Note: the PDK is modified. The flow below ran on IHP SG13G2 with a modified .lib file, in which the cells' delays, pin capacitances and power were randomly rescaled. The results are therefore not those of the original IHP SG13G2. The other PDK files (.lef, .gds, wire RC) are unchanged.

`src/rtl/spi_frame_sequencer.sv`:
```
// Sends a 0..9999 display value as a two-byte SPI frame (value/100, value%100)
// by sequencing an 8-bit SPI master: slave select, start pulses, gap and done handshake.
module spi_frame_sequencer #(
    parameter int SS_SETUP   = 4,
    parameter int GAP_CYCLES = 8,
    parameter int SS_HOLD    = 4,
    parameter int TIMEOUT    = 4096
) (
    input  logic        clk,
    input  logic        reset,
    input  logic [13:0] value,
    input  logic        send,
    output logic        spi_start,
    output logic [7:0]  spi_tx_data,
    input  logic        spi_done,
    output logic        ssn,
    output logic        busy,
    output logic        frame_done,
    output logic        timeout_err
);

    typedef enum logic [3:0] {
        S_IDLE,
        S_SPLIT,
        S_SS_SETUP,
        S_START_HI,
        S_WAIT_HI,
        S_GAP,
        S_START_LO,
        S_WAIT_LO,
        S_SS_HOLD
    } state_t;

    localparam logic [13:0] MAX_VAL    = 14'd9999;
    localparam logic [13:0] DIVISOR    = 14'd100;
    localparam logic [15:0] SETUP_LAST = 16'(SS_SETUP - 1);
    localparam logic [15:0] GAP_LAST   = 16'((GAP_CYCLES > 0) ? GAP_CYCLES - 1 : 0);
    localparam logic [15:0] HOLD_LAST  = 16'(SS_HOLD - 1);
    localparam logic [31:0] WAIT_LAST  = 32'((TIMEOUT > 0) ? TIMEOUT - 1 : 0);
    localparam bit          TO_EN      = (TIMEOUT != 0);

    state_t      state_q;
    logic [13:0] rem_q;
    logic [6:0]  hi_q;
    logic [15:0] cnt_q;
    logic [31:0] wait_q;
    logic        spi_start_q;
    logic [7:0]  spi_tx_data_q;
    logic        ssn_q;
    logic        busy_q;
    logic        frame_done_q;
    logic        timeout_err_q;

    logic [13:0] value_sat_d;
    logic        wait_expired_d;

    always_comb begin
        value_sat_d    = (value > MAX_VAL) ? MAX_VAL : value;
        // Expiry is evaluated on the last allowed wait cycle; spi_done has priority.
        wait_expired_d = TO_EN && (wait_q == WAIT_LAST);
    end

    always_ff @(posedge clk) begin
        if (reset) begin
            state_q       <= S_IDLE;
            rem_q         <= '0;
            hi_q          <= '0;
            cnt_q         <= '0;
            wait_q        <= '0;
            spi_start_q   <= 1'b0;
            spi_tx_data_q <= '0;
            ssn_q         <= 1'b1;
            busy_q        <= 1'b0;
            frame_done_q  <= 1'b0;
            timeout_err_q <= 1'b0;
        end else begin
            spi_start_q   <= 1'b0;
            frame_done_q  <= 1'b0;
            timeout_err_q <= 1'b0;
            case (state_q)
                S_IDLE: begin
                    if (send) begin
                        rem_q   <= value_sat_d;
                        hi_q    <= '0;
                        busy_q  <= 1'b1;
                        state_q <= S_SPLIT;
                    end
                end
                S_SPLIT: begin
                    if (rem_q >= DIVISOR) begin
                        rem_q <= rem_q - DIVISOR;
                        hi_q  <= hi_q + 7'd1;
                    end else begin
                        ssn_q   <= 1'b0;
                        cnt_q   <= '0;
                        state_q <= S_SS_SETUP;
                    end
                end
                S_SS_SETUP: begin
                    if (cnt_q == SETUP_LAST) begin
                        spi_start_q   <= 1'b1;
                        spi_tx_data_q <= {1'b0, hi_q};
                        state_q       <= S_START_HI;
                    end else begin
                        cnt_q <= cnt_q + 16'd1;
                    end
                end
                S_START_HI: begin
                    wait_q  <= '0;
                    state_q <= S_WAIT_HI;
                end
                S_WAIT_HI: begin
                    if (spi_done) begin
                        if (GAP_CYCLES == 0) begin
                            spi_start_q   <= 1'b1;
                            spi_tx_data_q <= {1'b0, rem_q[6:0]};
                            state_q       <= S_START_LO;
                        end else begin
                            cnt_q   <= '0;
                            state_q <= S_GAP;
                        end
                    end else if (wait_expired_d) begin
                        ssn_q         <= 1'b1;
                        busy_q        <= 1'b0;
                        timeout_err_q <= 1'b1;
                        state_q       <= S_IDLE;
                    end else begin
                        wait_q <= wait_q + 32'd1;
                    end
                end
                S_GAP: begin
                    if (cnt_q == GAP_LAST) begin
                        spi_start_q   <= 1'b1;
                        spi_tx_data_q <= {1'b0, rem_q[6:0]};
                        state_q       <= S_START_LO;
                    end else begin
                        cnt_q <= cnt_q + 16'd1;
                    end
                end
                S_START_LO: begin
                    wait_q  <= '0;
                    state_q <= S_WAIT_LO;
                end
                S_WAIT_LO: begin
                    if (spi_done) begin
                        cnt_q   <= '0;
                        state_q <= S_SS_HOLD;
                    end else if (wait_expired_d) begin
                        ssn_q         <= 1'b1;
                        busy_q        <= 1'b0;
                        timeout_err_q <= 1'b1;
                        state_q       <= S_IDLE;
                    end else begin
                        wait_q <= wait_q + 32'd1;
                    end
                end
                S_SS_HOLD: begin
                    if (cnt_q == HOLD_LAST) begin
                        ssn_q        <= 1'b1;
                        busy_q       <= 1'b0;
                        frame_done_q <= 1'b1;
                        state_q      <= S_IDLE;
                    end else begin
                        cnt_q <= cnt_q + 16'd1;
                    end
                end
                default: begin
                    ssn_q   <= 1'b1;
                    busy_q  <= 1'b0;
                    state_q <= S_IDLE;
                end
            endcase
        end
    end

    assign spi_start   = spi_start_q;
    assign spi_tx_data = spi_tx_data_q;
    assign ssn         = ssn_q;
    assign busy        = busy_q;
    assign frame_done  = frame_done_q;
    assign timeout_err = timeout_err_q;

endmodule

```
`config.mk`:
```
export PLATFORM = ihp-sg13g2
export DESIGN_NAME = spi_frame_sequencer
export DESIGN_NICKNAME = d
export VERILOG_FILES = /design/src/rtl/spi_frame_sequencer.sv
export SDC_FILE = /design/constraint.sdc
export NUM_CORES = 1
export LEC_CHECK = 0
export ABC_AREA = 1
export BUFFER_PORTS_ARGS = -buffer_cell sg13g2_buf_2
export CAP_MARGIN = 20
export CORE_UTILIZATION = 55
export CTS_CLUSTER_DIAMETER = 100
export DETAILED_ROUTE_END_ITERATION = 10
export GPL_ROUTABILITY_DRIVEN = 1
export GPL_TIMING_DRIVEN = 0
export LIB_FILES = /design/modified/sg13g2_stdcell_typ_1p20V_25C.lib
export PLACE_DENSITY = 0.86
export SLEW_MARGIN = 10
export SYNTH_ARGS = -nofsm -noshare
export SYNTH_HDL_FRONTEND = slang
export SYNTH_SLANG_ARGS = --single-unit
```
`constraint.sdc`:
```
create_clock -name clk -period 3.6 [get_ports clk]
set_input_delay 0.54 -clock clk [delete_from_list [all_inputs] [get_ports clk]]
set_output_delay 0.54 -clock clk [all_outputs]
set_load 0.02 [all_outputs]
```
`ihp-sg13g2_excerpts/config.mk`:
```
# Some lines of ihp-sg13g2/config.mk
# The design's config.mk overrides what is set with ?=.
export DONT_USE_CELLS += \
sg13g2_lgcp_1 \
sg13g2_sighold \
sg13g2_slgcp_1 \
sg13g2_dfrbp_2
export MIN_ROUTING_LAYER    ?= Metal2
export MAX_ROUTING_LAYER    ?= Metal5
```
`ihp-sg13g2_excerpts/tech.lef`:
```
# Some lines of ihp-sg13g2/lef/sg13g2_tech.lef
LAYER Metal1
  TYPE ROUTING ;
  DIRECTION HORIZONTAL ;
  PITCH 0.42 ;
  WIDTH 0.16 ;
END Metal1
LAYER Metal2
  TYPE ROUTING ;
  DIRECTION VERTICAL ;
  PITCH 0.48 ;
  WIDTH 0.20 ;
END Metal2
LAYER Metal3
  TYPE ROUTING ;
  DIRECTION HORIZONTAL ;
  PITCH 0.42 ;
  WIDTH 0.20 ;
END Metal3
LAYER Metal4
  TYPE ROUTING ;
  DIRECTION VERTICAL ;
  PITCH 0.48 ;
  WIDTH 0.20 ;
END Metal4
LAYER Metal5
  TYPE ROUTING ;
  DIRECTION HORIZONTAL ;
  PITCH 0.42 ;
  WIDTH 0.20 ;
END Metal5
# Some lines of ihp-sg13g2/lef/sg13g2_stdcell.lef
SITE CoreSite
  CLASS CORE ;
  SIZE 0.48 BY 3.78 ;
END CoreSite
```
`ihp-sg13g2_excerpts/setRC.tcl`:
```
# Some lines of ihp-sg13g2/setRC.tcl
# kohm/um and pF/um, for estimates until the routed wires are extracted.
set_layer_rc -layer Metal2 -resistance 2.53519E-03 -capacitance 1.69121E-04
set_layer_rc -layer Metal3 -resistance 1.54329E-03 -capacitance 1.82832E-04
set_layer_rc -layer Metal4 -resistance 6.31424E-04 -capacitance 1.66454E-04
set_layer_rc -layer Metal5 -resistance 6.84051E-04 -capacitance 8.57431E-05
set_wire_rc -signal -resistance 2.07259E-03 -capacitance 1.73072E-04
set_wire_rc -clock -resistance 2.48603E-03 -capacitance 1.44812E-04
```
`ihp-sg13g2_excerpts/modified/cells.lib`:
```
/* modified .lib: these are not the original PDK's values */
/* An excerpt, not the whole library; the values are the modified ones that the flow read. It holds,
   for a selection of cell families, the type with the most instances after synthesis (run 1). It
   also covers part of the worst setup path after layout (run 1). Delay tables are given for some
   arcs of that path, cut to the rows and columns near its slews and loads. Where several tables fit
   an arc's edges, the slowest sets its delay; tables that set no delay on this path are left out.
   The other tables are samples, cut to their first index points. Everything else is left out. */
/* /design/modified/sg13g2_stdcell_typ_1p20V_25C.lib (modified) */
library (sg13g2_stdcell_typ_1p20V_25C) {
  delay_model : table_lookup;
  capacitive_load_unit (1,pf);
  leakage_power_unit : "1pW";
  time_unit : "1ns";
  voltage_unit : "1V";
  input_threshold_pct_fall : 50;
  input_threshold_pct_rise : 50;
  nom_voltage : 1.2;
  output_threshold_pct_fall : 50;
  output_threshold_pct_rise : 50;
  slew_lower_threshold_pct_fall : 20;
  slew_lower_threshold_pct_rise : 20;
  slew_upper_threshold_pct_fall : 80;
  slew_upper_threshold_pct_rise : 80;
  power_lut_template (POWER_7x7ds1) {
    variable_1 : input_transition_time;
    variable_2 : total_output_net_capacitance;
  }
  lu_table_template (TIMING_DELAY_7x7ds1) {
    variable_1 : input_net_transition;
    variable_2 : total_output_net_capacitance;
  }
  power_lut_template (passive_POWER_7x1ds1) {
    variable_1 : input_transition_time;
  }
  cell (sg13g2_a21o_1) {
    area : 12.7008;
    pin (X) {
      direction : "output";
      function : "((A1*A2)+B1)";
      timing () {
        related_pin : "A2";
        timing_sense : positive_unate;
        timing_type : combinational;
        when : "!B1";
        cell_fall (TIMING_DELAY_7x7ds1) {
          index_1 ("0.0966, 0.174");
          index_2 ("0.001, 0.0234, 0.039");
          values ( \
            "0.097535, 0.145737, 0.172464", \
            "0.113629, 0.16285, 0.189797" \
          );
        }
      }
    }
    pin (A1) {
      direction : "input";
      capacitance : 0.00312522;
    }
    pin (A2) {
      direction : "input";
      capacitance : 0.00322844;
    }
    pin (B1) {
      direction : "input";
      capacitance : 0.00302637;
    }
  }
  cell (sg13g2_a21oi_1) {
    area : 9.072;
    cell_leakage_power : 85.8578;
    pin (Y) {
      direction : "output";
      function : "!((A1*A2)+B1)";
    }
    pin (A1) {
      direction : "input";
      capacitance : 0.00346601;
    }
    pin (A2) {
      direction : "input";
      capacitance : 0.00350691;
    }
    pin (B1) {
      direction : "input";
      capacitance : 0.00331003;
    }
  }
  cell (sg13g2_and4_1) {
    area : 14.5152;
    cell_leakage_power : 82.0309;
    pin (X) {
      direction : "output";
      function : "(A*B*C*D)";
      timing () {
        related_pin : "A";
        timing_sense : positive_unate;
        timing_type : combinational;
        cell_rise (TIMING_DELAY_7x7ds1) {
          index_1 ("0.0186, 0.0966, 0.174");
          index_2 ("0.001, 0.0234");
          values ( \
            "0.113783, 0.19665", \
            "0.14386, 0.227413", \
            "0.168425, 0.252895" \
          );
        }
      }
    }
    pin (A) {
      direction : "input";
      capacitance : 0.00277263;
    }
    pin (B) {
      direction : "input";
      capacitance : 0.00292007;
    }
    pin (C) {
      direction : "input";
      capacitance : 0.00291469;
    }
    pin (D) {
      direction : "input";
      capacitance : 0.00292401;
    }
  }
  cell (sg13g2_buf_1) {
    area : 7.2576;
    cell_leakage_power : 129.071;
    pin (X) {
      direction : "output";
      function : "A";
    }
    pin (A) {
      direction : "input";
      capacitance : 0.00237656;
    }
  }
  cell (sg13g2_buf_8) {
    area : 23.5872;
    pin (X) {
      direction : "output";
      function : "A";
      timing () {
        related_pin : "A";
        timing_sense : positive_unate;
        timing_type : combinational;
        cell_rise (TIMING_DELAY_7x7ds1) {
          index_1 ("0.0186, 0.0966");
          index_2 ("0.001, 0.1872");
          values ( \
            "0.0497247, 0.114553", \
            "0.0833739, 0.149249" \
          );
        }
      }
    }
    pin (A) {
      direction : "input";
      capacitance : 0.00899407;
    }
  }
  cell (sg13g2_dfrbpq_1) {
    area : 48.9888;
    cell_leakage_power : 474.78;
    pin (Q) {
      direction : "output";
      function : "IQ";
      timing () {
        related_pin : "CLK";
        timing_sense : non_unate;
        timing_type : rising_edge;
        cell_fall (TIMING_DELAY_7x7ds1) {
          index_1 ("0.0186, 0.0966, 0.174");
          index_2 ("0.0234, 0.039");
          values ( \
            "0.290674, 0.338786", \
            "0.343126, 0.391428", \
            "0.378229, 0.426478" \
          );
        }
      }
    }
    pin (CLK) {
      direction : "input";
      capacitance : 0.00326822;
      internal_power () {
        rise_power (passive_POWER_7x1ds1) {
          index_1 ("0.0186, 0.0966");
          values ( \
            "0.00894791, 0.00863501" \
          );
        }
      }
    }
    pin (D) {
      direction : "input";
      capacitance : 0.00167515;
    }
    pin (RESET_B) {
      direction : "input";
      capacitance : 0.00600226;
    }
    ff (IQ,IQN) {
      clear : "RESET_B'";
      clocked_on : "CLK";
      next_state : "D";
    }
  }
  cell (sg13g2_inv_1) {
    area : 5.4432;
    cell_leakage_power : 53.5527;
    pin (Y) {
      direction : "output";
      function : "!(A)";
      internal_power () {
        related_pin : "A";
        rise_power (POWER_7x7ds1) {
          index_1 ("0.0186, 0.0966, 0.174");
          index_2 ("0.001, 0.0234");
          values ( \
            "0.000926206, 0.00119104", \
            "0.000925931, 0.00104362", \
            "0.00103785, 0.00100964" \
          );
        }
      }
    }
    pin (A) {
      direction : "input";
      capacitance : 0.00335492;
    }
  }
  cell (sg13g2_inv_4) {
    area : 10.8864;
    pin (Y) {
      direction : "output";
      function : "!(A)";
      timing () {
        related_pin : "A";
        timing_sense : negative_unate;
        timing_type : combinational;
        cell_rise (TIMING_DELAY_7x7ds1) {
          index_1 ("0.0966, 0.174");
          index_2 ("0.001, 0.0936");
          values ( \
            "0.0236102, 0.0963862", \
            "0.0288579, 0.121858" \
          );
        }
      }
    }
    pin (A) {
      direction : "input";
      capacitance : 0.0131287;
    }
  }
  cell (sg13g2_nand2_1) {
    area : 7.2576;
    cell_leakage_power : 84.4954;
    pin (Y) {
      direction : "output";
      function : "!(A*B)";
      internal_power () {
        related_pin : "B";
        rise_power (POWER_7x7ds1) {
          index_1 ("0.0186, 0.0966, 0.174");
          index_2 ("0.001, 0.0234, 0.039");
          values ( \
            "0.00145779, 0.00156805, 0.00154961", \
            "0.00134379, 0.00146632, 0.0014702", \
            "0.00143073, 0.00142023, 0.00144797" \
          );
        }
      }
    }
    pin (A) {
      direction : "input";
      capacitance : 0.00268391;
    }
    pin (B) {
      direction : "input";
      capacitance : 0.00276965;
    }
  }
  cell (sg13g2_nand3b_1) {
    area : 12.7008;
    pin (Y) {
      direction : "output";
      function : "!(!A_N*B*C)";
      timing () {
        related_pin : "B";
        timing_sense : negative_unate;
        timing_type : combinational;
        cell_fall (TIMING_DELAY_7x7ds1) {
          index_1 ("0.0186, 0.0966, 0.174");
          index_2 ("0.001, 0.0234, 0.039");
          values ( \
            "0.0416113, 0.142391, 0.211451", \
            "0.0599606, 0.167195, 0.236598", \
            "0.0725318, 0.19021, 0.260892" \
          );
        }
      }
    }
    pin (A_N) {
      direction : "input";
      capacitance : 0.00206698;
    }
    pin (B) {
      direction : "input";
      capacitance : 0.00276497;
    }
    pin (C) {
      direction : "input";
      capacitance : 0.00278055;
    }
  }
  cell (sg13g2_nand4_1) {
    area : 10.8864;
    pin (Y) {
      direction : "output";
      function : "!(A*B*C*D)";
      timing () {
        related_pin : "A";
        timing_sense : negative_unate;
        timing_type : combinational;
        cell_fall (TIMING_DELAY_7x7ds1) {
          index_1 ("0.0186, 0.0966, 0.174");
          index_2 ("0.0234, 0.039, 0.0648");
          values ( \
            "0.174795, 0.265449, 0.415127", \
            "0.199431, 0.290424, 0.440464", \
            "0.224031, 0.315597, 0.465698" \
          );
        }
      }
    }
    pin (A) {
      direction : "input";
      capacitance : 0.00267006;
    }
    pin (B) {
      direction : "input";
      capacitance : 0.00279962;
    }
    pin (C) {
      direction : "input";
      capacitance : 0.00281704;
    }
    pin (D) {
      direction : "input";
      capacitance : 0.00278939;
    }
  }
  cell (sg13g2_nor2_1) {
    area : 7.2576;
    cell_leakage_power : 72.9727;
    pin (Y) {
      direction : "output";
      function : "!(A+B)";
      timing () {
        related_pin : "A";
        timing_sense : negative_unate;
        timing_type : combinational;
        cell_rise (TIMING_DELAY_7x7ds1) {
          index_1 ("0.0186, 0.0966");
          index_2 ("0.001, 0.0234");
          values ( \
            "0.0503375, 0.2075", \
            "0.0787327, 0.244848" \
          );
        }
      }
    }
    pin (A) {
      direction : "input";
      capacitance : 0.00328393;
    }
    pin (B) {
      direction : "input";
      capacitance : 0.00315258;
    }
  }
  cell (sg13g2_o21ai_1) {
    area : 9.072;
    cell_leakage_power : 112.71;
    pin (Y) {
      direction : "output";
      function : "!((A1+A2)*B1)";
      timing () {
        related_pin : "A1";
        timing_sense : negative_unate;
        timing_type : combinational;
        cell_rise (TIMING_DELAY_7x7ds1) {
          index_1 ("0.0186, 0.0966, 0.174");
          index_2 ("0.001, 0.0234");
          values ( \
            "0.0741941, 0.248226", \
            "0.105837, 0.284196", \
            "0.126411, 0.314979" \
          );
        }
      }
    }
    pin (A1) {
      direction : "input";
      capacitance : 0.00445045;
    }
    pin (A2) {
      direction : "input";
      capacitance : 0.00440959;
    }
    pin (B1) {
      direction : "input";
      capacitance : 0.00423671;
    }
  }
  cell (sg13g2_or4_1) {
    area : 14.5152;
    cell_leakage_power : 105.493;
    pin (X) {
      direction : "output";
      function : "(A+B+C+D)";
      timing () {
        related_pin : "A";
        timing_sense : positive_unate;
        timing_type : combinational;
        cell_rise (TIMING_DELAY_7x7ds1) {
          index_1 ("0.0186, 0.0966, 0.174");
          index_2 ("0.001, 0.0234, 0.039");
          values ( \
            "0.060795, 0.123472, 0.163238", \
            "0.099567, 0.162106, 0.201886", \
            "0.126359, 0.19001, 0.229645" \
          );
        }
      }
    }
    pin (A) {
      direction : "input";
      capacitance : 0.00253609;
    }
    pin (B) {
      direction : "input";
      capacitance : 0.00244721;
    }
    pin (C) {
      direction : "input";
      capacitance : 0.0024151;
    }
    pin (D) {
      direction : "input";
      capacitance : 0.00233464;
    }
  }
  cell (sg13g2_tiehi) {
    area : 7.2576;
    cell_leakage_power : 64.4534;
    pin (L_HI) {
      direction : "output";
      function : "1";
    }
  }
  cell (sg13g2_xor2_1) {
    area : 14.5152;
    cell_leakage_power : 146.005;
    pin (X) {
      direction : "output";
      function : "(A^B)";
      timing () {
        related_pin : "A";
        timing_sense : non_unate;
        timing_type : combinational;
        cell_rise (TIMING_DELAY_7x7ds1) {
          index_1 ("0.0186, 0.0966");
          index_2 ("0.001, 0.0234");
          values ( \
            "0.0428701, 0.139187", \
            "0.0637579, 0.16335" \
          );
        }
      }
    }
    pin (A) {
      direction : "input";
      capacitance : 0.00568782;
    }
    pin (B) {
      direction : "input";
      capacitance : 0.00508425;
    }
  }
}
```
(results with the modified .lib)
Word level (Yosys, flattened, before mapping)
Index checks and enable logic that the tools add are counted.
{ "totals": {"input_bits": 18, "romBits": 0, "register_bits": 86, "latch_bits": 0, "mem_bits_rw": 0, "elab_cells": 104, "mem_count": 0, "output_inout_bits": 13} }
{ "op_classes": {"n_eq_ne": 23, "n_addsub": 4, "bitwise_logic": 4, "n_mux": 41, "n_mul": 0, "shifts": 0, "n_reduce_logical": 19, "div": 0, "n_lt_le_gt_ge": 2} }
{ "ops": {"columns": ["operator", "n"], "rows": [
  ["16-bit two-way mux", 4],
  ["32-bit two-way mux", 2],
  ["16-bit one-hot mux with 4 select lines", 1],
  ["32-bit one-hot mux with 2 select lines", 1],
  ["14-bit two-way mux", 3],
  ["4-bit one-hot mux with 9 select lines", 1],
  ["32-bit by 1-bit adder with 32-bit output (second input constant)", 1],
  ["32-bit by 12-bit == test with 1-bit output (second input constant)", 1],
  ["4-bit two-way mux", 8],
  ["14-bit one-hot mux with 2 select lines", 1],
  ["2-bit != test (second input constant)", 10],
  ["5-bit AND reduction", 4],
  ["16-bit by 1-bit adder with 16-bit output (second input constant)", 1],
  ["16-bit by 2-bit == test with 1-bit output (second input constant)", 1],
  ["16-bit by 3-bit == test with 1-bit output (second input constant)", 1],
  ["4-bit by 3-bit == test with 1-bit output (second input constant)", 4],
  ["8-bit two-way mux", 2],
  ["8-bit one-hot mux with 2 select lines", 1],
  ["14-bit by 7-bit >= comparator with 1-bit output (second input constant)", 1],
  ["14-bit > comparator (second input constant)", 1],
  ["7-bit two-way mux", 2],
  ["7-bit one-hot mux with 2 select lines", 1],
  ["14-bit by 7-bit subtractor with 14-bit output (second input constant)", 1],
  ["1-bit two-way mux", 11],
  ["15 further kinds", 29]
]} }

Logic depth before layout (Yosys ltp)
Gate-level depths: netlist (run 1).
{ "depth": {"word_depth": 4, "ltp_mapped": 23, "mapped_depth_nobuf": 23} }

Worst setup path before layout (run 1)
No wires, ideal clock.
{ "synth_timing": {"path_type": "register -> register", "from": "register rem_q[2]", "to": "register rem_q[8]", "period_less_slack_ns": 1.436, "path_stages_with_launch": 20, "setup_ns": 0.166, "slack_ns": 2.164, "arrival_ns": 1.270, "path_cell_list": "dfrbpq_1 -> inv_4 -> nand3b_1 -> buf_4 -> nand3_1 -> nand2_2 -> inv_2 -> nand3_1 -> inv_2 -> nand2_2 -> inv_2 -> nand4_1 -> nand2b_1 -> nand2b_2 -> buf_8 -> inv_8 -> buf_16 -> buf_16 -> a21o_1 -> a21oi_1"} }
{ "synth_via": {"elab_chain_cells": 3, "word_cells_on_any_way": 6, "cone_classes": "add/sub: 1; order compare: 1; eq/ne: 1; mux: 2; reduce/logical: 1"} }
{ "synth_rtl": {"columns": ["element", "line_no", "text"], "rows": [
  ["from (decl)", "43", "logic [13:0] rem_q;"],
  ["from (signal assigned)", "83", "rem_q <= value_sat_d;"],
  ["from (signal assigned)", "91", "rem_q <= rem_q - DIVISOR;"],
  ["14-bit by 7-bit subtractor with 14-bit output or 14-bit by 7-bit >= comparator with 1-bit output (tied branches)", "91, 90", null],
  ["14-bit two-way mux or 2-bit != test (tied branches)", null, null],
  ["14-bit one-hot mux with 2 select lines or 3-bit AND reduction (tied branches)", null, null]
]} }
Several ways; a longest one is shown, not always the timed one. The select of a mux whose other input is x is not followed.
A chain may end at the register's enable or synchronous reset.

Worst setup path in the final report (run 1)
Ends and elaborated chain as after synthesis.

The excerpt's cells in the synthesized netlist (run 1)
{ "synth_cells_by_type": {"columns": ["cell", "n", "total_area_um2"], "rows": [
  ["inv_1", 177, 963.4],
  ["nand2_1", 147, 1066.9],
  ["dfrbpq_1", 85, 4164.0],
  ["a21oi_1", 35, 317.5],
  ["o21ai_1", 28, 254.0],
  ["nand4_1", 22, 239.5],
  ["buf_1", 10, 72.6],
  ["nor2_1", 10, 72.6],
  ["a21o_1", 8, 101.6],
  ["nand3b_1", 5, 63.5],
  ["buf_8", 4, 94.3],
  ["xor2_1", 3, 43.5],
  ["or4_1", 2, 29.0],
  ["inv_4", 2, 21.8],
  ["and4_1", 1, 14.5],
  ["tiehi", 1, 7.3],
  ["other types (19)", 167, 1710.9],
  ["total", 707, 9237.0]
]} }

Cell delays on the worst setup path of the routed design (run 1)
With extracted wires. A load is pins plus wire; the timer also models wire resistance, so a delay can differ from the table's value at that load.
{ "layout_path_start": {"path_type": "register -> register", "launch_clock_arrival_ns": 0.2920} }
{ "layout_arcs": {"columns": ["cell", "arc", "edge_in_out", "wire_delay_in_ns", "in_slew_ns", "load_pF", "cell_delay_ns", "out_arrival_ns"], "rows": [
  ["dfrbpq_1", "CLK -> Q", "rise -> fall", 0.0000, 0.0313, 0.0239, 0.3006, 0.5926],
  ["inv_4", "A -> Y", "fall -> rise", 0.0004, 0.1101, 0.0197, 0.0398, 0.6328],
  ["nand3b_1", "B -> Y", "rise -> fall", 0.0004, 0.0315, 0.0047, 0.0615, 0.6947],
  ["buf_4", "A -> X", "fall -> fall", 0.0000, 0.0484, 0.0197, 0.0798, 0.7746],
  ["nand3_1", "A -> Y", "fall -> rise", 0.0001, 0.0266, 0.0200, 0.0618, 0.8365],
  ["nand2_2", "A -> Y", "rise -> fall", 0.0002, 0.0799, 0.0121, 0.0535, 0.8902],
  ["inv_2", "A -> Y", "fall -> rise", 0.0002, 0.0412, 0.0088, 0.0266, 0.9171],
  ["nand3_1", "A -> Y", "rise -> fall", 0.0001, 0.0216, 0.0114, 0.0803, 0.9974],
  ["inv_2", "A -> Y", "fall -> rise", 0.0001, 0.0855, 0.0107, 0.0382, 1.0356],
  ["nand2_2", "A -> Y", "rise -> fall", 0.0001, 0.0301, 0.0114, 0.0402, 1.0759],
  ["inv_2", "A -> Y", "fall -> rise", 0.0001, 0.0341, 0.0067, 0.0228, 1.0988],
  ["nand4_1", "A -> Y", "rise -> fall", 0.0000, 0.0178, 0.0295, 0.2094, 1.3083],
  ["nand2b_1", "A_N -> Y", "fall -> fall", 0.0005, 0.2536, 0.0060, 0.1116, 1.4204],
  ["nand2b_2", "B -> Y", "fall -> rise", 0.0000, 0.0398, 0.0099, 0.0292, 1.4496],
  ["buf_8", "A -> X", "rise -> rise", 0.0001, 0.0277, 0.0155, 0.0587, 1.5083],
  ["buf_1", "A -> X", "rise -> rise", 0.0000, 0.0191, 0.0739, 0.2273, 1.7357],
  ["inv_8", "A -> Y", "rise -> fall", 0.0008, 0.2705, 0.0310, 0.0508, 1.7872],
  ["buf_16", "A -> X", "fall -> fall", 0.0004, 0.0387, 0.0179, 0.0673, 1.8550],
  ["buf_1", "A -> X", "fall -> fall", 0.0002, 0.0178, 0.0521, 0.1522, 2.0074],
  ["buf_16", "A -> X", "fall -> fall", 0.0004, 0.1471, 0.0179, 0.1062, 2.1139],
  ["buf_1", "A -> X", "fall -> fall", 0.0002, 0.0218, 0.0411, 0.1323, 2.2463],
  ["a21o_1", "A2 -> X", "fall -> fall", 0.0004, 0.1172, 0.0037, 0.1076, 2.3543],
  ["a21oi_1", "B1 -> Y", "fall -> rise", 0.0000, 0.0221, 0.0039, 0.0464, 2.4007]
]} }
{ "layout_path_end": {"arrival_ns": 2.4008, "required_ns": 3.7210, "slack_ns": 1.3203} }

(results with the modified .lib)
==> results.sh, run 1 <==
export IMPL_grt_max_degree=17
export IMPL_finalHoldViolations=0
export IMPL_worst_setup_path_type="flip-flop to flip-flop"
export IMPL_stdcell_count=864
export IMPL_power_frac_seq_pct=45.7
export IMPL_violations="fanout limit"
export IMPL_yosysSeqAreaShare_pct=45.1
export IMPL_ys_ff_latch=85
export IMPL_grt_pass1_wl_um=26800
export IMPL_p_clk_share_pct=23.4
export IMPL_p_total_mw=2.62
export IMPL_peakVddDrop_mv=5.59
export IMPL_pwr_share_comb_pct=30.9
export IMPL_crit_family="buffers and inverters"
export IMPL_die_y_um=165
export IMPL_antenna_found_initial=0
export IMPL_p_leak_nw=418
export IMPL_slowest_delay_ns=0.30
export IMPL_clk_latency_ns=0.30
export IMPL_dp_hpwl_um=12700
export IMPL_holdBufCountCts=0
export IMPL_pin_count=31
export IMPL_antennaDiodeCount=0
export IMPL_max_slew_margin_pct=85.4
export IMPL_clock_path_buffers=2
export IMPL_tns_ns=0
export IMPL_yosys_top_cells_area="dfrbpq_1, nand2_1, inv_1"
export IMPL_cts_tree="built"
export IMPL_cp_end_kind="flip-flop"
export IMPL_routed_wl_um=16300
export IMPL_core_area_sq_um=16100
export IMPL_fin_nets=873
export IMPL_synth_cell_types=35
export IMPL_path_cells="inv_4 -> nand3b_1 -> buf_4 -> nand3_1 -> nand2_2 -> inv_2 -> nand3_1 -> inv_2 -> nand2_2 -> inv_2 -> nand4_1 -> nand2b_1 -> nand2b_2 -> buf_8 -> buf_1 -> inv_8 -> buf_16 -> buf_1 -> buf_16 -> buf_1 -> a21o_1 -> a21oi_1"
export IMPL_drt_iter0_drc=287
export IMPL_finalCritPeriodShare_pct=63.3
export IMPL_grt_usage_pct=8.48
export IMPL_start_util_pct=57.4
export IMPL_clock_fmax_mhz=439
export IMPL_numCtsBuffers=17
export IMPL_intPower_mw=1.79
export IMPL_taps=0
export IMPL_clk_pin_slew_ns=0.03
export IMPL_synthToLayoutAreaGrowth_pct=15.6
export IMPL_finalMaxSlewViolations=0
export IMPL_post_synth_instance_area_sq_um=9240
export IMPL_switchingPower_uw=826
export IMPL_cts_root_buf="buf_4"
export IMPL_clock_skew_ns=0.00682
export IMPL_yosysTopAreaCellShare_pct=45.1
export IMPL_slowest_stage="dfrbpq_1"
export IMPL_status="finished with violations"
export IMPL_netSwitchingFraction_pct=31.6
export IMPL_cts_sinks=85
export IMPL_dp_cells=836
export IMPL_drive_gt1_share_pct=9.26
export IMPL_crit_buf_inv=12
export IMPL_grt_overflow=0
export IMPL_power_density_nw_per_um2=245
export IMPL_vias=4704
export IMPL_portBuffers=28
export IMPL_drtAntennaViolNets=0
export IMPL_setup_viol=0
export IMPL_worstSetupStartpointType="flip-flop"
export IMPL_wl_per_cell_um=18.8
export IMPL_postCtsSetupRepairBufs=0
export IMPL_yosysWarnings=1
export IMPL_worst_path_max_fanout=8
export IMPL_fin_crit_ns=2.28
export IMPL_finalInstanceArea_sq_um=10700
export IMPL_dieArea_sq_um=27100
export IMPL_yosysTopAreaCell="dfrbpq_1"
export IMPL_post_route_drc_count=0
export IMPL_rsz0062_at_grt="no"
export IMPL_via_per_inst=5.44
export IMPL_arrival_ns=2.40
export IMPL_ctsHtreeMaxLevel=4
export IMPL_die_x_um=165
export IMPL_crit_required_ns=3.72
export IMPL_grt_pass1_vias=4584
export IMPL_worstMarginPinSlew_ns=0.366
export IMPL_ctsResizeCount=0
export IMPL_syn_mean_instance_area_sq_um=13.1
export IMPL_fanout_violations=1
export IMPL_max_cap_viol_count=0
export IMPL_row_count=33
export IMPL_ff2ff_setup_slack_ns=1.32
export IMPL_dr_pass1_iters=4
export IMPL_postPlaceCellArea_sq_um=10200
export IMPL_hold_class="flip-flop to flip-flop"
export IMPL_synthCells=707
export IMPL_place_congestion=0.441
[layer usage]
layer / wire length, um / GRT usage, % / up-vias
Metal3: 6290 / 11.8 / 146
Metal1: - / - / 2500
Metal5: 32 / 0 / -
Metal4: 764 / 0.0845 / 3
Metal2: 9190 / 23.3 / 2055
[power by group through the flow]
stage | Combinational (mW) | Sequential, mW | Clock [mW]
6_report | 0.810 | 1.20 | 0.613
5_1_grt | 0.898 | 1.20 | 0.664
4_1_cts | 0.803 | 1.19 | 0.627
3_5_place_dp | 0.797 | 1.20 | 0
3_3_place_gp | 0.734 | 1.20 | 0
2_1_floorplan | 0.599 | 1.20 | 0
[cells in the mapped netlist]
cell,number
buf_16,2
inv_1,177
nor2_1,10
nand2_1,147
buf_4,3
nand3b_1,5
and3_1,1
nor2b_1,4
dfrbpq_1,85
nand2_2,11
a21oi_1,35
inv_4,2
nand3_1,89
or4_1,2
or3_1,2
buf_1,10
inv_8,1
a21o_1,8
nor4_1,3
nor3_1,2
a22oi_1,2
a221oi_1,10
xnor2_1,2
nand4_1,22
buf_2,1
inv_2,9
and4_1,1
a21oi_2,1
buf_8,4
nand2b_1,22
tiehi,1
tielo,1
nand2b_2,1
o21ai_1,28
xor2_1,3
[cells in the final DEF (no fill, tap or decap), drive strengths merged, types with 10 or more instances in the layout]
cell type,count
inv,200
buf,82
o21ai,28
nand3,89
nand2b,23
dfrbpq,85
tiehi,85
nand2,158
nor2,10
a21oi,36
nand4,22
a221oi,10
[flip-flops by register name, indices dropped and copies added (netlist names)]
| name | cells |
|---|---|
| cnt_q | 16 |
| rem_q | 14 |
| timeout_err | 1 |
| spi_start | 1 |
| frame_done | 1 |
| state_q | 4 |
| busy | 1 |
| wait_q | 32 |
| spi_tx_data | 7 |
| hi_q | 7 |
| ssn | 1 |
[stage by stage]
step,hold slack (ns),utilization [%],setup slack [ns]
after detailed placement,0.339,63.5,1.33
after CTS,0.352,66.3,1.30
after global routing,0.362,66.3,1.13
after floorplan,0.326,-,2.16
final,0.349,66.3,1.32
after global placement,0.337,62.7,1.97
[worst reg2reg max path: stages, from the launching register on]
cell      delay (ns)
dfrbpq_1        0.30
inv_4           0.04
nand3b_1        0.06
buf_4           0.08
nand3_1         0.06
nand2_2         0.05
inv_2           0.03
nand3_1         0.08
inv_2           0.04
nand2_2         0.04
inv_2           0.02
nand4_1         0.21
nand2b_1        0.11
nand2b_2        0.03
buf_8           0.06
buf_1           0.23
inv_8           0.05
buf_16          0.07
buf_1           0.15
buf_16          0.11
buf_1           0.13
a21o_1          0.11
a21oi_1         0.05
[final timing paths]
kind,start,endpoint,depth (start not counted)
worst max-delay path,rem_q[2],rem_q[8],22
worst min-delay path,cnt_q[1],cnt_q[1],2
worst max register to register,rem_q[2],rem_q[8],22
worst min register to register,cnt_q[1],cnt_q[1],2
[cell families after synthesis]
kind of cell / count (synthesis) / share of synthesized area, %
other cells: 2 / 0.157
buf+inv: 209 / 14.9
xor+xnor: 5 / 0.786
compound gates: 84 / 9.25
flops: 85 / 45.1
simple gates: 322 / 29.8
[area by class of cell]
cell class	count	area (sq um)
Fill cell	827	5430
Sequential cell	85	4160
Multi-Input combinational cell	411	3680
Inverter	189	1070
Tie cell	86	624
Clock buffer	17	392
Timing Repair Buffer	45	377
Buffer	20	310
Clock inverter	11	59.9
No activity file was read; power rests on OpenSTA's default activity.
==> run 2, diff against run 1 <==
ABC_AREA = 0   (was 1)
PLACE_DENSITY = 0.89   (was 0.86)
clock period = 1.9 ns   (was 3.6 ns; I/O delays follow)
(results with the modified .lib)
==> run 2 against run 1 <==
- clock power increased by 91%
- hold slack got worse by 0.15 ns
- area after synthesis is 0.43% higher
- register-to-register slack got worse by 1.3 ns
- count of clock-buffer cells in the layout did not move
- utilization increased by 0.50 points
- sequential share of layout area fell by 0.43 points
- maximum frequency up 25%
- the flow still finishes with violations (fanout limit)
- routed wire length is 5.1% higher
- die area up 0.34%
- global-route usage increased by 0.35 points
- via count up 0.57%
==> results.sh, run 2 <==
export IMPL_portBuffers=29
export IMPL_synth_most_common_cell="dfrbpq_1"
export IMPL_max_slew_margin_pct=79.4
export IMPL_antennaDiodeCount=0
export IMPL_hold_depth=3
export IMPL_grt_overflow=0
export IMPL_cp_end_kind="flip-flop"
export IMPL_yosys_top_cells_area="dfrbpq_1, nor2_1, xnor2_1"
export IMPL_status="finished with violations"
export IMPL_hold_class="input pin to flip-flop"
export IMPL_ff2ff_setup_slack_ns=0.07
export IMPL_rsz0062_at_grt="no"
export IMPL_dieArea_sq_um=27200
export IMPL_timing_final_ws_setup_ns=0.0697
export IMPL_worst_setup_path_type="flip-flop to flip-flop"
export IMPL_antenna_found_initial=0
export IMPL_ff2ff_path_depth=10
export IMPL_core_area_sq_um=16200
export IMPL_max_cap_viol_count=0
export IMPL_tns_ns=0
export IMPL_die_y_um=165
export IMPL_clk_pin_slew_ns=0.03
export IMPL_yosysTopAreaCell="dfrbpq_1"
export IMPL_numCtsBuffers=17
export IMPL_timing_rr_end="rem_q[10]"
export IMPL_fin_crit_ns=1.83
export IMPL_finalHoldViolations=0
export IMPL_cts_sinks=85
export IMPL_reg_largest_list="wait_q x32, cnt_q x16, rem_q x14"
export IMPL_place_congestion=0.477
export IMPL_clk_latency_ns=0.30
export IMPL_finalMaxSlewViolations=0
export IMPL_slowest_stage="dfrbpq_1"
export IMPL_clock_path_buffers=2
export IMPL_synthSimpleGateAreaFrac_pct=29.6
export IMPL_clock_fmax_mhz=546
export IMPL_arrival_ns=1.91
export IMPL_slowest_delay_ns=0.35
export IMPL_drive_gt1_share_pct=9.03
export IMPL_drtAntennaViolNets=0
export IMPL_grt_pass1_wl_um=27900
export IMPL_worst_path_max_fanout=8
export IMPL_grt_max_degree=17
export IMPL_top_register="wait_q"
export IMPL_wl_per_cell_um=22.1
export IMPL_peakVddDrop_mv=8.53
export IMPL_synth_mux_area_fraction_pct=2.74
export IMPL_dr_pass1_iters=5
export IMPL_p_leak_nw=407
export IMPL_taps=0
export IMPL_synth_compound_area_share_pct=10.7
export IMPL_hold_end="rem_q[4]"
export IMPL_synth_xor_area_share_pct=6.10
export IMPL_synth_cell_types=34
export IMPL_cts_tree="built"
export IMPL_synth_top_cells_by_count="dfrbpq_1, nor2_1, a21oi_1, buf_1, nand3_1"
export IMPL_ys_ff_latch=85
export IMPL_wl_metal4_um=1090
export IMPL_finalCritPeriodShare_pct=96.3
export IMPL_row_count=33
export IMPL_fanout_violations=1
export IMPL_worstMarginPinSlew_ns=0.517
export IMPL_cts_root_buf="buf_4"
export IMPL_ctsHtreeMaxLevel=4
export IMPL_start_util_pct=57.4
export IMPL_crit_top_cell="buf_1"
export IMPL_power_density_nw_per_um2=465
export IMPL_holdCritStartpoint="value[4]"
export IMPL_vias=4731
export IMPL_clock_skew_ns=0.00678
export IMPL_setup_viol=0
export IMPL_path_cells="or4_1 -> a21oi_1 -> nand3_1 -> buf_1 -> buf_1 -> and2_1 -> buf_1 -> buf_2 -> a21oi_1 -> nor3_1"
export IMPL_yosysTopAreaCellShare_pct=44.9
export IMPL_yosys_most_used_dff="dfrbpq_1"
export IMPL_routed_wl_um=17100
export IMPL_crit_required_ns=1.98
export IMPL_synth_comb_area_leader="simple AND/OR/NAND/NOR gates"
export IMPL_wl_metal2_um=9210
export IMPL_via_per_inst=6.10
export IMPL_synthCells=610
export IMPL_grt_pass1_vias=4557
export IMPL_fin_nets=784
export IMPL_r2r_start="rem_q[2]"
export IMPL_post_route_drc_count=0
export IMPL_grt_usage_pct=8.83
export IMPL_final_cell_mix="dfrbpq_1, tiehi, nor2_1"
export IMPL_wl_metal3_um=6740
export IMPL_worstSetupStartpointType="flip-flop"
export IMPL_yosysSeqAreaShare_pct=44.9
export IMPL_place_ws_ns=0.0733
export IMPL_syn_mean_instance_area_sq_um=15.2
export IMPL_drt_iter0_drc=352
export IMPL_die_x_um=165
export IMPL_dp_hpwl_um=13100
export IMPL_synthToLayoutAreaGrowth_pct=16.4
export IMPL_violations="fanout limit"
export IMPL_post_synth_instance_area_sq_um=9280
export IMPL_largest_register_ffs=32
export IMPL_pin_count=31
export IMPL_yosysWarnings=1
run 2: cell count changes in the layout (fill, tap and decap cells not counted), sizes merged, moves of 11 or more:
cell | previous run | this run
nor3 | 2 | 29
and2 | 0 | 21
mux2 | 0 | 14
buf | 82 | 117
nand2b | 23 | 12
or2 | 0 | 14
a22oi | 2 | 15
nand3 | 89 | 35
nand2 | 158 | 20
xor2 | 3 | 16
inv | 200 | 39
xnor2 | 2 | 23
nor4 | 3 | 19
nor2 | 10 | 83
run 2: power breakdown:
group | internal (mW) | switching, mW | total [mW]
clock | 0.644 | 0.522 | 1.17
combinational | 0.529 | 1.07 | 1.60
sequential | 2.16 | 0.0990 | 2.26
run 2: how the worst max path moves through the flow:
stage	end	slack (ns)	cells after the start	startpoint
final	rem_q[10]	0.07	10	rem_q[2]
after global routing	rem_q[10]	0.002	10	rem_q[2]
after CTS	rem_q[10]	0.005	12	state_q[0]
after detailed placement	cnt_q[12]	0.07	12	state_q[3]
after global placement	ssn	0.22	7	wait_q[22]
after floorplan	wait_q[31]	0.46	8	state_q[2]
run 2: cells by family after synthesis:
kind of cell           after synthesis
AO/OA/AOI/OAI                       98
XOR/XNOR                            39
buffers and inverters               75
flip-flops                          85
multiplexers                        14
other                                2
AND/OR/NAND/NOR                    297
run 2: timing repair:
action	in CTS	in global routing
setup buffers	0	0
gates resized for setup	0	7
setup endpoints to repair	0	18
hold buffers	0	0
hold endpoints to repair	0	0
run 2: cell type report:
| cell class | count | area (sq um) |
|---|---|---|
| plain buffers | 47 | 388 |
| clock buffers | 17 | 392 |
| clock inverters | 11 | 59.9 |
| fillers | 816 | 5370 |
| inverters | 28 | 152 |
| multi-input cells | 448 | 4570 |
| flip-flops and latches | 85 | 4160 |
| tie cells | 86 | 624 |
| repair buffers | 53 | 446 |
run 2: worst max-delay path: cells and delay by family, from the launching register on:
family	cells	cell delay, ns
compound gates	2	0.24
buf+inv	4	0.49
flops	1	0.35
simple gates	4	0.54
run 2: through the flow:
stage          cells  hold WS (ns)  instance area [sq um]  utilization (%)  total power, mW
4_1_cts          775         0.185                  10800             66.7             4.99
2_1_floorplan    694         0.346                   9890                -             3.34
5_1_grt          775         0.191                  10800             66.8             5.28
3_5_place_dp     747         0.349                  10300             63.9             3.80
6_report         775         0.202                  10800             66.8             5.02
3_3_place_gp     723         0.347                  10100             62.8             3.65
run 2: per-layer routing:
metal,track usage (%),up-vias,share of wire (%)
Metal2,23.8,2115,54
Metal3,12.2,203,39
Metal1,-,2406,-
Metal5,0,-,0.35
Metal4,0.707,7,6.4
==> run 3, diff against run 2 <==
CORE_UTILIZATION = 35   (was 55)
PLACE_DENSITY = 0.64   (was 0.89)
(results with the modified .lib)
==> run 3 against run 2 <==
- the flow still finishes with violations (fanout limit)
- count of clock-buffer cells in the layout did not move
- hold slack improved by 0.021 ns
- first-iteration DRC count shrank 29%
- register-to-register slack better by 0.11 ns
- combinational power is essentially flat
- power up 14%
- utilization shrank 23 points
- clock power grew 62%
- sequential share of layout area fell by 1.3 points
- critical endpoint is now spi_tx_data[2]
==> results.sh, run 3 (same netlist as run 2, synthesis figures left out) <==
export IMPL_status="finished with violations"
export IMPL_violations="fanout limit"
export IMPL_synthToLayoutAreaGrowth_pct=20.4
export IMPL_die_x_um=198
export IMPL_antennaDiodeCount=0
export IMPL_largest_register_ffs=32
export IMPL_finalMaxSlewViolations=0
export IMPL_row_count=42
export IMPL_fin_crit_ns=1.72
export IMPL_start_util_pct=36.0
export IMPL_clock_path_buffers=2
export IMPL_worstSetupStartpointType="flip-flop"
export IMPL_setup_viol=0
export IMPL_clock_fmax_mhz=581
export IMPL_holdBufCountCts=0
export IMPL_peakVddDrop_mv=6.07
export IMPL_grt_usage_pct=6.03
export IMPL_power_frac_seq_pct=39.4
export IMPL_worstMarginPinSlew_ns=0.528
export IMPL_crit_family="buffers and inverters"
export IMPL_hold_end="rem_q[4]"
export IMPL_cts_tree="built"
export IMPL_p_leak_nw=1040
export IMPL_grt_pass1_vias=4468
export IMPL_top_register="wait_q"
export IMPL_drtAntennaViolNets=0
export IMPL_die_y_um=198
export IMPL_rsz0062_at_grt="no"
export IMPL_power_density_nw_per_um2=515
export IMPL_cts_sinks=85
export IMPL_grt_overflow=0
export IMPL_hold_class="input pin to flip-flop"
export IMPL_portBuffers=29
export IMPL_path_cells="buf_4 -> buf_2 -> buf_1 -> buf_2 -> nand2_1 -> or2_1 -> buf_1 -> mux2_1 -> nor2_1 -> nor3_1"
export IMPL_grt_max_degree=17
export IMPL_ff2ff_path_depth=10
export IMPL_dp_hpwl_um=13000
export IMPL_drive_gt1_share_pct=9.55
export IMPL_r2r_start="state_q[0]"
export IMPL_fanout_violations=1
export IMPL_grt_pass1_wl_um=27200
export IMPL_worst_setup_path_type="flip-flop to flip-flop"
export IMPL_switchingPower_mw=1.78
export IMPL_dr_pass1_iters=4
export IMPL_reg_largest_list="wait_q x32, cnt_q x16, rem_q x14"
export IMPL_tns_ns=0
export IMPL_cp_end_kind="flip-flop"
export IMPL_cts_root_buf="buf_8"
export IMPL_wl_per_cell_um=22.0
export IMPL_clock_skew_ns=0.00506
export IMPL_final_cell_mix="dfrbpq_1, tiehi, nor2_1"
export IMPL_worst_path_max_fanout=8
export IMPL_antenna_found_initial=0
export IMPL_ctsHtreeMaxLevel=4
export IMPL_pin_count=31
export IMPL_netSwitchingFraction_pct=30.9
export IMPL_dieArea_sq_um=39100
export IMPL_arrival_ns=1.79
export IMPL_place_congestion=0.466
export IMPL_slowest_delay_ns=0.27
export IMPL_vias=4484
export IMPL_max_cap_viol_count=0
export IMPL_timing_rr_end="spi_tx_data[2]"
export IMPL_taps=0
export IMPL_crit_required_ns=1.97
export IMPL_finalCritPeriodShare_pct=90.6
export IMPL_cp_depth=10
export IMPL_clk_pin_slew_ns=0.02
export IMPL_max_slew_margin_pct=78.9
export IMPL_place_ws_ns=0.0423
export IMPL_fin_nets=784
export IMPL_routed_wl_um=17000
export IMPL_core_area_sq_um=25800
export IMPL_post_route_drc_count=0
export IMPL_pwr_share_comb_pct=27.5
export IMPL_slowest_stage="dfrbpq_1"
export IMPL_drt_iter0_drc=249
export IMPL_numCtsBuffers=17
export IMPL_timing_final_ws_setup_ns=0.179
export IMPL_holdCritStartpoint="value[4]"
export IMPL_intPower_mw=3.97
export IMPL_hold_depth=3
export IMPL_ff2ff_setup_slack_ns=0.18
export IMPL_clk_latency_ns=0.27
export IMPL_postCtsSetupRepairBufs=0
export IMPL_crit_buf_inv=5
export IMPL_finalHoldViolations=0
export IMPL_via_per_inst=5.79
export IMPL_p_clk_share_pct=33.1
run 3: cell types whose count changed in the layout (fill, tap and decap cells not counted):
cell and change:
a21oi_2 +2, a21oi_1 -2, buf_16 +16, buf_4 -1
buf_1 -2, buf_2 +2, buf_8 -15
run 3: worst reg2reg max path: stages (launching register included):
cell and delay (ns):
dfrbpq_1 0.27, buf_4 0.11, buf_2 0.11, buf_1 0.11, buf_2 0.13, nand2_1 0.13
or2_1 0.13, buf_1 0.13, mux2_1 0.24, nor2_1 0.06, nor3_1 0.11
run 3: worst max-delay path by stage:
| stage | startpoint | endpoint | slack, ns |
|---|---|---|---|
| 5_1_grt | state_q[0] | spi_tx_data[0] | 0.01 |
| 6_report | state_q[0] | spi_tx_data[2] | 0.18 |
| 3_5_place_dp | state_q[3] | cnt_q[7] | 0.04 |
| 2_1_floorplan | state_q[2] | wait_q[31] | 0.46 |
| 4_1_cts | state_q[1] | cnt_q[7] | 0.01 |
| 3_3_place_gp | rem_q[2] | cnt_q[10] | 0.16 |
run 3: final cells by class:
type | count | area (sq um)
fillers | 1613 | 14600
multi-input cells | 448 | 4580
flip-flops and latches | 85 | 4160
clock buffers | 17 | 749
tie cells | 86 | 624
repair buffers | 53 | 450
plain buffers | 47 | 388
inverters | 28 | 152
clock inverters | 11 | 59.9
run 3: timing repair:
item,4_1_cts,5_1_grt
resized for setup,0,11
endpoints found under the hold margin,0,0
setup endpoints to repair,0,24
run 3: power by group through the flow:
stage	Sequential (mW)	Clock, mW	Combinational [mW]
2_1_floorplan	2.26	0	1.08
3_3_place_gp	2.28	0	1.43
3_5_place_dp	2.28	0	1.52
4_1_cts	2.26	1.94	1.53
5_1_grt	2.28	2.03	1.76
6_report	2.26	1.90	1.58
run 3: per-stage QoR:
stage / cell area (sq um) / util, % / std cells / hold slack, ns / total power [mW]
after detailed placement: 10300 / 40.1 / 747 / 0.349 / 3.80
final: 11200 / 43.4 / 775 / 0.222 / 5.75
after CTS: 11100 / 43.2 / 775 / 0.191 / 5.74
after global placement: 10100 / 39.4 / 723 / 0.344 / 3.71
after floorplan: 9890 / - / 694 / 0.346 / 3.34
after global routing: 11200 / 43.4 / 775 / 0.198 / 6.07
run 3: routing by layer:
| layer | part of all wire, % | GRT usage [%] | wire (um) | vias up |
|---|---|---|---|---|
| Metal5 | 0 | 0 | 0 | - |
| Metal4 | 3.1 | 0.0567 | 534 | 0 |
| Metal3 | 45 | 9.87 | 7620 | 84 |
| Metal2 | 52 | 14.7 | 8880 | 1984 |
| Metal1 | - | - | - | 2416 |
